--- src/rtl/frs_pkg.sv ---
// Shared types and constants for the file read sequencer.
package frs_pkg;
  typedef enum logic [1:0] {S_IDLE, S_STREAM, S_DRAIN} state_t;

  localparam int unsigned MAX_FILESIZE_DEF = 100000000;
  localparam int unsigned IDLE_COUNT       = MAX_FILESIZE_DEF;
  localparam int unsigned BUF_DEPTH        = 2;
endpackage

--- src/rtl/frs_skid_fifo.sv ---
// Two-entry skid FIFO between the RAM read port and the output stream.
module frs_skid_fifo
  import frs_pkg::*;
#(
  parameter int W = 33
) (
  input  logic         clk,
  input  logic         rst,
  input  logic         flush,
  input  logic         push,
  input  logic         pop,
  input  logic [W-1:0] din,
  output logic [W-1:0] dout,
  output logic [1:0]   occ
);
  logic [BUF_DEPTH-1:0][W-1:0] mem;
  logic                        wp, rp;

  always_ff @(posedge clk) begin
    if (rst || flush) begin
      wp  <= 1'b0;
      rp  <= 1'b0;
      occ <= 2'd0;
    end else begin
      if (push) begin
        mem[wp] <= din;
        wp      <= ~wp;
      end
      if (pop) rp <= ~rp;
      occ <= occ + 2'(push) - 2'(pop);
    end
  end

  // Head comes straight from storage registers; zero when empty.
  assign dout = (occ != 2'd0) ? mem[rp] : '0;
endmodule

--- src/rtl/file_read_sequencer.sv ---
// Reads a file of N words from buffer RAM and streams it out with valid/ready.
module file_read_sequencer
  import frs_pkg::*;
#(
  parameter int                ADDR_W       = 32,
  parameter int                DATA_W       = 32,
  parameter logic [ADDR_W-1:0] BASE_ADDR    = '0,
  parameter logic [ADDR_W-1:0] MAX_FILESIZE = ADDR_W'(IDLE_COUNT)
) (
  input  logic              clk,
  input  logic              rst,
  input  logic              enable,
  input  logic              start,
  input  logic [ADDR_W-1:0] filesize,
  output logic              mem_rd_en,
  output logic [ADDR_W-1:0] mem_addr,
  input  logic [DATA_W-1:0] mem_rdata,
  output logic              out_valid,
  input  logic              out_ready,
  output logic [DATA_W-1:0] out_data,
  output logic              out_last,
  output logic [ADDR_W-1:0] count,
  output logic              busy,
  output logic              done,
  output logic              err
);
  state_t            state, nxt;
  logic [ADDR_W-1:0] len_r, rd_idx, acc_r;
  logic              rd_pend, rd_last_pend, err_r;
  logic [1:0]        occ;
  logic [DATA_W:0]   head;
  logic [2:0]        used;
  logic              xfer, size_ok, start_ok, issue, last_issue;

  assign xfer     = out_valid && out_ready;
  assign size_ok  = (filesize != '0) && (filesize <= MAX_FILESIZE);
  assign start_ok = enable && start && size_ok && (state == S_IDLE);

  // A word popped this cycle frees its slot in time for a read issued now.
  assign used       = 3'(occ) + 3'(rd_pend) - 3'(xfer);
  assign issue      = enable && (state == S_STREAM) && (rd_idx < len_r) &&
                      (used < 3'(BUF_DEPTH));
  assign last_issue = issue && (rd_idx == len_r - 1'b1);

  always_comb begin
    nxt = state;
    case (state)
      S_IDLE:   if (start_ok) nxt = S_STREAM;
      S_STREAM: if (last_issue) nxt = S_DRAIN;
      S_DRAIN:  if (xfer && out_last) nxt = S_IDLE;
      default:  nxt = S_IDLE;
    endcase
    if (!enable) nxt = S_IDLE;
  end

  always_ff @(posedge clk) begin
    if (rst) begin
      state        <= S_IDLE;
      len_r        <= '0;
      rd_idx       <= '0;
      acc_r        <= '0;
      rd_pend      <= 1'b0;
      rd_last_pend <= 1'b0;
      err_r        <= 1'b0;
    end else begin
      state        <= nxt;
      rd_pend      <= issue;
      rd_last_pend <= last_issue;
      err_r        <= enable && start && (state == S_IDLE) && !size_ok;
      if (start_ok) len_r <= filesize;
      if (state == S_IDLE || nxt == S_IDLE) begin
        rd_idx <= '0;
        acc_r  <= '0;
      end else begin
        if (issue) rd_idx <= rd_idx + 1'b1;
        if (xfer)  acc_r  <= acc_r + 1'b1;
      end
    end
  end

  // Data returning after an abort is dropped by gating push with enable.
  frs_skid_fifo #(.W(DATA_W + 1)) u_fifo (
    .clk  (clk),
    .rst  (rst),
    .flush(!enable),
    .push (rd_pend && enable),
    .pop  (xfer),
    .din  ({rd_last_pend, mem_rdata}),
    .dout (head),
    .occ  (occ)
  );

  assign mem_rd_en = issue;
  assign mem_addr  = BASE_ADDR + rd_idx;
  assign out_valid = (occ != 2'd0);
  assign out_data  = head[DATA_W-1:0];
  assign out_last  = out_valid && head[DATA_W];
  assign busy      = (state != S_IDLE);
  assign done      = !busy;
  assign err       = err_r;
  assign count     = busy ? acc_r + ADDR_W'(xfer) : MAX_FILESIZE;
endmodule

--- config.mk ---
export PLATFORM = asap7
export DESIGN_NAME = file_read_sequencer
export DESIGN_NICKNAME = d
export VERILOG_FILES = /design/src/rtl/frs_pkg.sv /design/src/rtl/frs_skid_fifo.sv /design/src/rtl/file_read_sequencer.sv
export SDC_FILE = /design/constraint.sdc
export NUM_CORES = 1
export LEC_CHECK = 0
export BUFFER_PORTS_ARGS = -buffer_cell BUFx2_ASAP7_75t_R
export CELL_PAD_IN_SITES_DETAIL_PLACEMENT = 0
export CELL_PAD_IN_SITES_GLOBAL_PLACEMENT = 2
export CORE_MARGIN = 0.75
export CORE_UTILIZATION = 35
export CORNER = TC
export DETAILED_ROUTE_END_ITERATION = 8
export MAX_ROUTING_LAYER = M5
export PLACE_DENSITY = 0.77
export SLEW_MARGIN = 20
export SYNTH_ARGS = -nofsm -noshare
export SYNTH_HDL_FRONTEND = slang
export SYNTH_SLANG_ARGS = --single-unit
--- constraint.sdc ---
# times in ps, capacitances in fF
create_clock -name clk -period 707 [get_ports clk]
set_input_delay 70.7 -clock clk [delete_from_list [all_inputs] [get_ports clk]]
set_output_delay 70.7 -clock clk [all_outputs]
set_load 0.5 [all_outputs]
# Word level (Yosys, flattened, before mapping)
# Index checks and enable logic that the tools add are counted.
# op_classes
n_reduce_logical	27
add_sub_neg	8
order_cmp	6
n_bitwise	3
n_eq_ne	3
muxes	12
# ops
cell	n
two-way mux 33 bit	4
bitwise mux 66 bit	1
adder 32 x 1 -> 32 bit, second input constant	2
demux 33 bit (select 1 bit)	1
adder 32 x 1 -> 32 bit	1
equality test 32 bit	1
<= comparator 32 x 27 -> 1 bit, second input constant	1
< comparator 32 bit	1
two-way mux 32 bit	1
nonzero test 32 bit	1
subtractor 32 x 1 -> 32 bit, second input constant	1
logical AND 1 bit	15
two-way mux 2 bit	4
case mux 2 bit (3 select lines)	1
logical NOT 2 bit	2
< comparator 1 x 2 -> 1 bit, second input constant	2
nonzero test 2 bit	2
adder 2 x 1 -> 3 bit	1
logical NOT 1 bit	3
< comparator 3 x 2 -> 1 bit, second input constant	1
NOT 1 bit	3
subtractor 3 x 1 -> 3 bit	1
adder 2 x 1 -> 2 bit	1
equality test 2 x 1 -> 1 bit, second input constant	1
6 further kinds	7
# word_totals
regBits	171
elab_cells	71
output_inout_bits	102
in_bits	69

# Logic depth before layout (Yosys ltp)
# Gate-level depths: netlist (run 1).
# depth
ltp_word	12
ltp_mapped	12
depth_no_buf	10

# Hierarchy
# A second synthesis (run 1) with hierarchy kept.
# hier_totals
hier_cells	1164
hier_area_um2	147.316
# modules_own_cells
mod	n_inst	cells_each	seq_area_each_um2	area_each_um2
file_read_sequencer	1	817	29.452	101.958
frs_skid_fifo	1	347	20.412	45.358

# Worst setup path after synthesis (run 1)
# Ideal clock, no wire load.
# synth_path
kind	register to output
startpoint	reg u_fifo.occ[0]
endpoint	out count[29]
arrival_time_ps	482.8
setup_slack_ps	153.5
path_buffers	2
required_time_ps	636.3
path_stages_with_launch	12
path_cell_list	DFFHQNx1 > AND2x2 > OR5x1 > BUFx3 > OR5x1 > OR3x1 > OR3x2 > OR4x1 > BUFx3 > OR5x1 > XOR2x2 > AND2x2
# synth_between
elab_chain_cells	4
# synth_rtl
item	line	text
from (decl)	frs_skid_fifo.sv:14	output logic [1:0] occ
from (signal assigned)	frs_skid_fifo.sv:30	occ <= occ + 2'(push) - 2'(pop);
nonzero test 2 bit	file_read_sequencer.sv:95	assign out_valid = (occ != 2'd0);
logical AND 1 bit	file_read_sequencer.sv:35	assign xfer = out_valid && out_ready;
adder 32 x 1 -> 32 bit	file_read_sequencer.sv:101	assign count = busy ? acc_r + ADDR_W'(xfer) : MAX_FILESIZE;
two-way mux 32 bit	file_read_sequencer.sv:101	
to (decl)	file_read_sequencer.sv:22	output logic [ADDR_W-1:0] count,
# No other way between the ends.

# Worst setup path in the final report (run 1)
# layout_path
startpoint	reg u_fifo.occ[0]
endpoint	out count[22]
# Same word-level chain as after synthesis.

==> results of run 1 <==
[cells in the mapped netlist]
master and number:
AND2x2 73, AND3x1 47, AND4x1 23, AND5x1 10, AO211x2 1, AO21x1 87, AO221x1 5, AO22x1 6
AO31x2 9, AO32x1 1, AOI211x1 4, AOI21x1 8, AOI221x1 1, BUFx2 68, BUFx3 2, DFFHQNx1 171
INVx1 92, MAJx2 2, NAND2x1 78, NAND3x1 2, NOR2x1 84, NOR3x1 3, OA211x2 89, OA21x2 9
OAI21x1 15, OR2x2 30, OR3x1 30, OR3x2 1, OR4x1 27, OR5x1 15, XNOR2x2 35, XOR2x2 45
[area by class of cell]
type | count | area, um^2
clock buffer | 20 | 3.85
clock inverter | 12 | 2.29
fill | 2040 | 231
inverter | 92 | 4.02
multi-input combinational | 740 | 78.4
sequential | 171 | 49.9
tap | 146 | 4.26
timing repair buffer | 210 | 16.1
[metrics by stage]
stage	instances	util (%)
3_5_place_dp	1326	38.4
2_1_floorplan	1073	-
3_3_place_gp	1326	38.4
6_report	1391	40.8
4_1_cts	1360	40.0
5_1_grt	1391	40.8
[worst paths after layout]
path | startpoint | endpoint | slack [ps] | cells after the start
setup / recovery | u_fifo.occ[0] | count[22] | 29 | 11
hold / removal | mem_rdata[8] | u_fifo.mem[8] | 7 | 2
setup reg to reg | rd_idx[11] | rd_idx[1] | 176 | 10
hold reg to reg | rd_idx[31] | rd_idx[31] | 61 | 1
[routing by layer]
| metal | vias up | GRT usage, % |
|---|---|---|
| M7 | - | - |
| M6 | 0 | - |
| M5 | 0 | 2.14 |
| M4 | 104 | 2.44 |
| M3 | 378 | 14.7 |
| M2 | 5270 | 19.1 |
| M1 | 4004 | - |
[timing repair]
item / CTS / global route
setup buffers: 0 / 2
setup endpoints to repair: 0 / 4
hold endpoints to repair: 2 / 51
gates resized for setup: 0 / 2
hold buffers: 2 / 27
[worst max-delay path, cell delays in order (launching register included)]
cell	delay, ps
DFFHQNx1	68
AND2x2	32
OR5x2	69
OR5x1	62
OR3x1	47
OR3x2	50
OR4x2	61
BUFx6f	26
OR3x1	30
XOR2x2	35
OR2x2	18
BUFx2	18
[power by group through the flow]
stage	clock network (mW)	logic, mW	registers, mW
after floorplan	0	0.0192	0.300
after global placement	0	0.0293	0.300
after detailed placement	0	0.0293	0.300
after CTS	0.250	0.0297	0.290
after global routing	0.259	0.0337	0.289
final	0.245	0.0322	0.290
[cells by family after synthesis]
logic type	count (synthesis)	synth area share (%)
fa+ha+maj	2	0.191
simple gates	423	28.3
flops	171	36.3
xor+xnor	80	9.34
buf+inv	162	6.66
compound gates	235	19.3
[placed cells by master, fill, tap and decap left out, drive strengths merged, types with 27 or more instances in the layout]
cell / n
OR4: 27
OR3: 31
NOR2: 84
XOR2: 45
OR2: 30
AO21: 87
XNOR2: 35
OA211: 89
NAND2: 78
DFFHQN: 171
INV: 99
AND2: 73
BUF: 230
AND3: 47
[flip-flops by register name (all words and copies together), names as in the netlist]
signal        cells
rd_idx           32
u_fifo.occ        2
u_fifo.rp         1
rd_last_pend      1
rd_pend           1
u_fifo.mem       66
state             2
err               1
u_fifo.wp         1
len_r            32
acc_r            32
==> impl_metrics.tcl, run 1 <==
set metrics [dict create \
    status "finished clean" \
    cp_data_required_time_ps 636 \
    setup_total_negative_slack_ps 0 \
    setup_slack_at_placement_ps 88.7 \
    route.layer.m2.wl_um 1340 \
    wire_length_of_the_first_global_routing_pass_um 4570 \
    cts_root_buf "BUFx4" \
    clkPwrFrac_pct 43.2 \
    slew_viol_final 0 \
    powerDensity_nw_per_um2 3570 \
    synth_fp_nets 1142 \
    numClockSinks 171 \
    clockBufferDepth 2 \
    net-switching-power_mw 0.137 \
    drt_pre_antenna_iters 4 \
    worst_setup_path_type "reg2out" \
    detail_route.wirelength_um 2980 \
    num-nets-final 1301 \
    timing_worst_slew_pin_value_ps 228 \
    synth.yosys.warnings 1 \
    area_growth_syn_to_layout_pct 15.5 \
    die_area_um2 454 \
    worstSetupEndpointType "primary output" \
    first_global_vias 8736 \
    grt_overflow_total 0 \
    dp_hpwl_um 2160 \
    floorplan.io_pins 171 \
    ir_drop_mv 1.41 \
    clock_tree_from_tritoncts "done" \
    worst_setup_hold_path_clk_slew_ps 20 \
    n_antenna_cell 0 \
    initialDrtViolationCount 174 \
    top_layer_used "M5" \
    crit_path_max_fanout 8 \
    m4RoutedLength_um 182 \
    static-leakage-power_nw 166 \
    final_hold_viols 0 \
    setup.worst_path.start_class "flip-flop" \
    design_power_total_mw 0.567 \
    synth_seq_area_share_pct 36.3 \
    yosys.area.top_type "DFFHQNx1" \
    final_cell_area_um2 159 \
    final.setup.worst_slack_ps 29.1 \
    average_instance_area_after_synthesis_um2 0.128 \
    gp_congestion 0.623 \
    syn-cell-area_um2 137 \
    arrival_ps 607 \
    seq_power_share_pct 51.1 \
    relative_contribution_of_combinational_cells_to_total_power_pct 5.7 \
    m3_length_um 1370 \
    htree_levels 4 \
    relSlewSlack_pct 28.9 \
    syn_inst 1073 \
    routedWlPerCell_um 2.14 \
    vias 9756 \
    top_cell_type_s_share_of_synthesized_area_pct 36.3 \
    floorplan.rows 73 \
    hold-worst-slack_ps 7.13 \
    p_sw_share_pct 24.2 \
    portBuffers 170 \
    clk_latency_ps 88 \
    timing.final.setup_violations 0 \
    finClkSkew_ps 6.73 \
    die_height_um 21.3 \
    synth.distinct_cells 32 \
    dpl-instance-area_um2 150 \
    internal_power_mw 0.430 \
    rsz0062_at_grt "no" \
    synth.top_cells.by_area "DFFHQNx1 (36%), OA211x2 (7.6%), AO21x1 (5.5%)" \
    fp.coreArea_um2 390 \
    antenna_violating_nets_post_route 0 \
    share_of_cells_above_drive_strength_1_pct 43.3 \
    synth.ff_latch_count 171 \
    avgViaCountPerCell 7.01 \
    cts_inserted_buffers 17 \
    remaining_drc_errors 0 \
    fin_crit_sh_pct 95.9 \
    initial_core_util_pct 35.3 \
    achievable-frequency_mhz 1480 \
    maxCapViolations 0 \
    grt_start_max_net_pins 67 \
    min_period_ps 678 \
    globalRouteTotalUtil_pct 10.2 \
    floorplan_die_width_um 21.3 \
    worst_min_path_class "in2reg" \
]
(Power assumes the default switching activity.)
==> run 2: changes to the inputs <==
--- a/config.mk
+++ b/config.mk
@@ -5,15 +5,16 @@
 export SDC_FILE = /design/constraint.sdc
 export NUM_CORES = 1
 export LEC_CHECK = 0
-export BUFFER_PORTS_ARGS = -buffer_cell BUFx2_ASAP7_75t_R
+export ABC_CLOCK_PERIOD_IN_PS = 707
 export CELL_PAD_IN_SITES_DETAIL_PLACEMENT = 0
 export CELL_PAD_IN_SITES_GLOBAL_PLACEMENT = 2
 export CORE_MARGIN = 0.75
 export CORE_UTILIZATION = 35
 export CORNER = TC
 export DETAILED_ROUTE_END_ITERATION = 8
+export DONT_BUFFER_PORTS = 1
 export MAX_ROUTING_LAYER = M5
-export PLACE_DENSITY = 0.77
+export PLACE_DENSITY = 0.71
 export SLEW_MARGIN = 20
 export SYNTH_ARGS = -nofsm -noshare
 export SYNTH_HDL_FRONTEND = slang
==> run 2 against run 1 <==
- cell count fell by 6.4%
- via count fell by 4.1%
- non-clock buffer count fell by 89
- clock skew rose by 0.59 ps
- register-to-register slack barely moved
- power rose by 3.9%
- core utilization fell by 1.6 points
- hold slack improved by 2.2 ps
- sequential share of layout area rose by 1.2 points
- maximum frequency rose by 0.42%
- critical path type unchanged
==> impl_metrics.tcl, run 2 (same netlist as run 1, synthesis figures left out) <==
set metrics [dict create \
    status "finished clean" \
    hold_end "u_fifo.occ[1]" \
    m3_length_um 1290 \
    routedWlPerCell_um 2.29 \
    final_hold_viols 0 \
    ir_drop_mv 1.61 \
    route.layer.m2.wl_um 1320 \
    grt_overflow_total 0 \
    avgViaCountPerCell 7.19 \
    fp.coreArea_um2 390 \
    share_of_cells_above_drive_strength_1_pct 38.8 \
    worstSetupEndpointType "primary output" \
    drt_pre_antenna_iters 4 \
    post-route-util_pct 39.2 \
    numClockSinks 171 \
    clock_tree_from_tritoncts "done" \
    first_global_vias 8366 \
    rr_worst_depth 9 \
    hold-worst-slack_ps 9.36 \
    initialDrtViolationCount 209 \
    slew_viol_final 0 \
    final_common_cell "DFFHQNx1" \
    clockBufferDepth 2 \
    dp_hpwl_um 2140 \
    timing.final.setup_violations 0 \
    globalRouteTotalUtil_pct 10.2 \
    post-cts-setup-buffers 0 \
    timing_worst_slew_pin_value_ps 248 \
    gp_congestion 0.646 \
    floorplan_die_width_um 21.3 \
    commonest_cells_after_routing_fill_and_taps_aside "DFFHQNx1 (170), BUFx2 (111), INVx1 (92)" \
    cts_inserted_buffers 17 \
    wire_length_of_the_first_global_routing_pass_um 4540 \
    initial_core_util_pct 35.3 \
    floorplan.io_pins 171 \
    antenna_violating_nets_post_route 0 \
    m4RoutedLength_um 249 \
    reg2reg_to "acc_r[26]" \
    fill_cell_count 1936 \
    finClkSkew_ps 7.32 \
    regMostFlops "u_fifo.mem" \
    worst_setup_path_type "reg2out" \
    setup_total_negative_slack_ps 0 \
    setup.worst_path.start_class "flip-flop" \
    reg2reg_setup_slack_ps 175 \
    ff_to_ff_start "u_fifo.occ[0]" \
    static-leakage-power_nw 155 \
    num-nets-final 1212 \
    vias 9358 \
    crit_path_max_fanout 10 \
    worstHoldStart "enable" \
    maxCapViolations 0 \
    arrival_ps 604 \
    cp_data_required_time_ps 636 \
    powerDensity_nw_per_um2 3860 \
    grt_start_max_net_pins 67 \
    rsz0062_at_grt "no" \
    floorplan.rows 73 \
    relSlewSlack_pct 22.4 \
    dpl-instance-area_um2 137 \
    die_area_um2 454 \
    worst_min_path_class "in2reg" \
    worst_setup_hold_path_clk_slew_ps 17 \
    htree_levels 4 \
    remaining_drc_errors 0 \
    final.setup.worst_slack_ps 31.9 \
    largest_reg_flops 66 \
    setup_slack_at_placement_ps 125 \
    detail_route.wirelength_um 2980 \
    portBuffers 0 \
    achievable-frequency_mhz 1480 \
    cts_root_buf "BUFx4" \
    holdPathStages 2 \
    min_period_ps 675 \
    final_cell_area_um2 153 \
    n_antenna_cell 0 \
    fin_crit_sh_pct 95.5 \
    die_height_um 21.3 \
    clk_latency_ps 89 \
    area_growth_syn_to_layout_pct 11.1 \
]
-- run 2: changes by cell type in the layout (fill, tap and decap cells not counted), sizes merged --
cell     change
BUF         -87
CKINVDC      -1
INV          -1
-- run 2: timing repair --
| action | CTS | global route |
|---|---|---|
| hold buffers | 86 | 25 |
| resized for setup | 0 | 0 |
| hold endpoints to repair | 96 | 41 |
-- run 2: how the worst max path moves through the flow --
stage	from	to	cells past startpoint	slack, ps
detailed placement	u_fifo.occ[0]	count[26]	9	125
global placement	u_fifo.occ[0]	count[29]	9	129
CTS	u_fifo.occ[0]	count[26]	9	26
floorplan	u_fifo.occ[0]	count[29]	11	154
finish	u_fifo.occ[0]	count[26]	9	32
global route	u_fifo.occ[0]	count[29]	9	10
-- run 2: worst max-delay path, cell delays in order, from the launching register on --
cell	delay (ps)
DFFHQNx1	67
AND2x2	32
OR5x1	68
OR5x1	65
OR3x1	47
OR3x2	51
OR4x1	71
OR5x1	58
XOR2x2	37
OR2x2	18
-- run 2: cell type report --
class / instances / area (um^2) / share of cell area, %
inverters: 92 / 4.02 / 2.64
clock inverters: 10 / 1.92 / 1.26
well taps: 146 / 4.26 / 2.79
repair buffers: 121 / 9.61 / 6.29
flip-flops and latches: 171 / 49.9 / 32.7
multi-input cells: 740 / 78.4 / 51.3
clock buffers: 22 / 4.62 / 3.03
-- run 2: per-stage QoR --
| step | std cells | power (mW) |
|---|---|---|
| after global routing | 1302 | 0.604 |
| final | 1302 | 0.589 |
| after global placement | 1157 | 0.321 |
| after floorplan | 1073 | 0.319 |
| after CTS | 1275 | 0.592 |
| after detailed placement | 1157 | 0.321 |
-- run 2: metal layers --
metal | GRT usage (%) | share of wire, %
M3 | 13.8 | 43
M7 | - | 0
M6 | - | 0
M5 | 2.84 | 3.9
M2 | 18.9 | 44
M4 | 3.27 | 8.3
-- run 2: where the power goes --
part	switching, mW	leakage, nW	total [mW]	internal, mW
sequential	0.00158	37.0	0.290	0.288
combinational	0.0119	110	0.0309	0.0189
clock	0.122	8.33	0.268	0.146
total	0.136	155	0.589	0.453
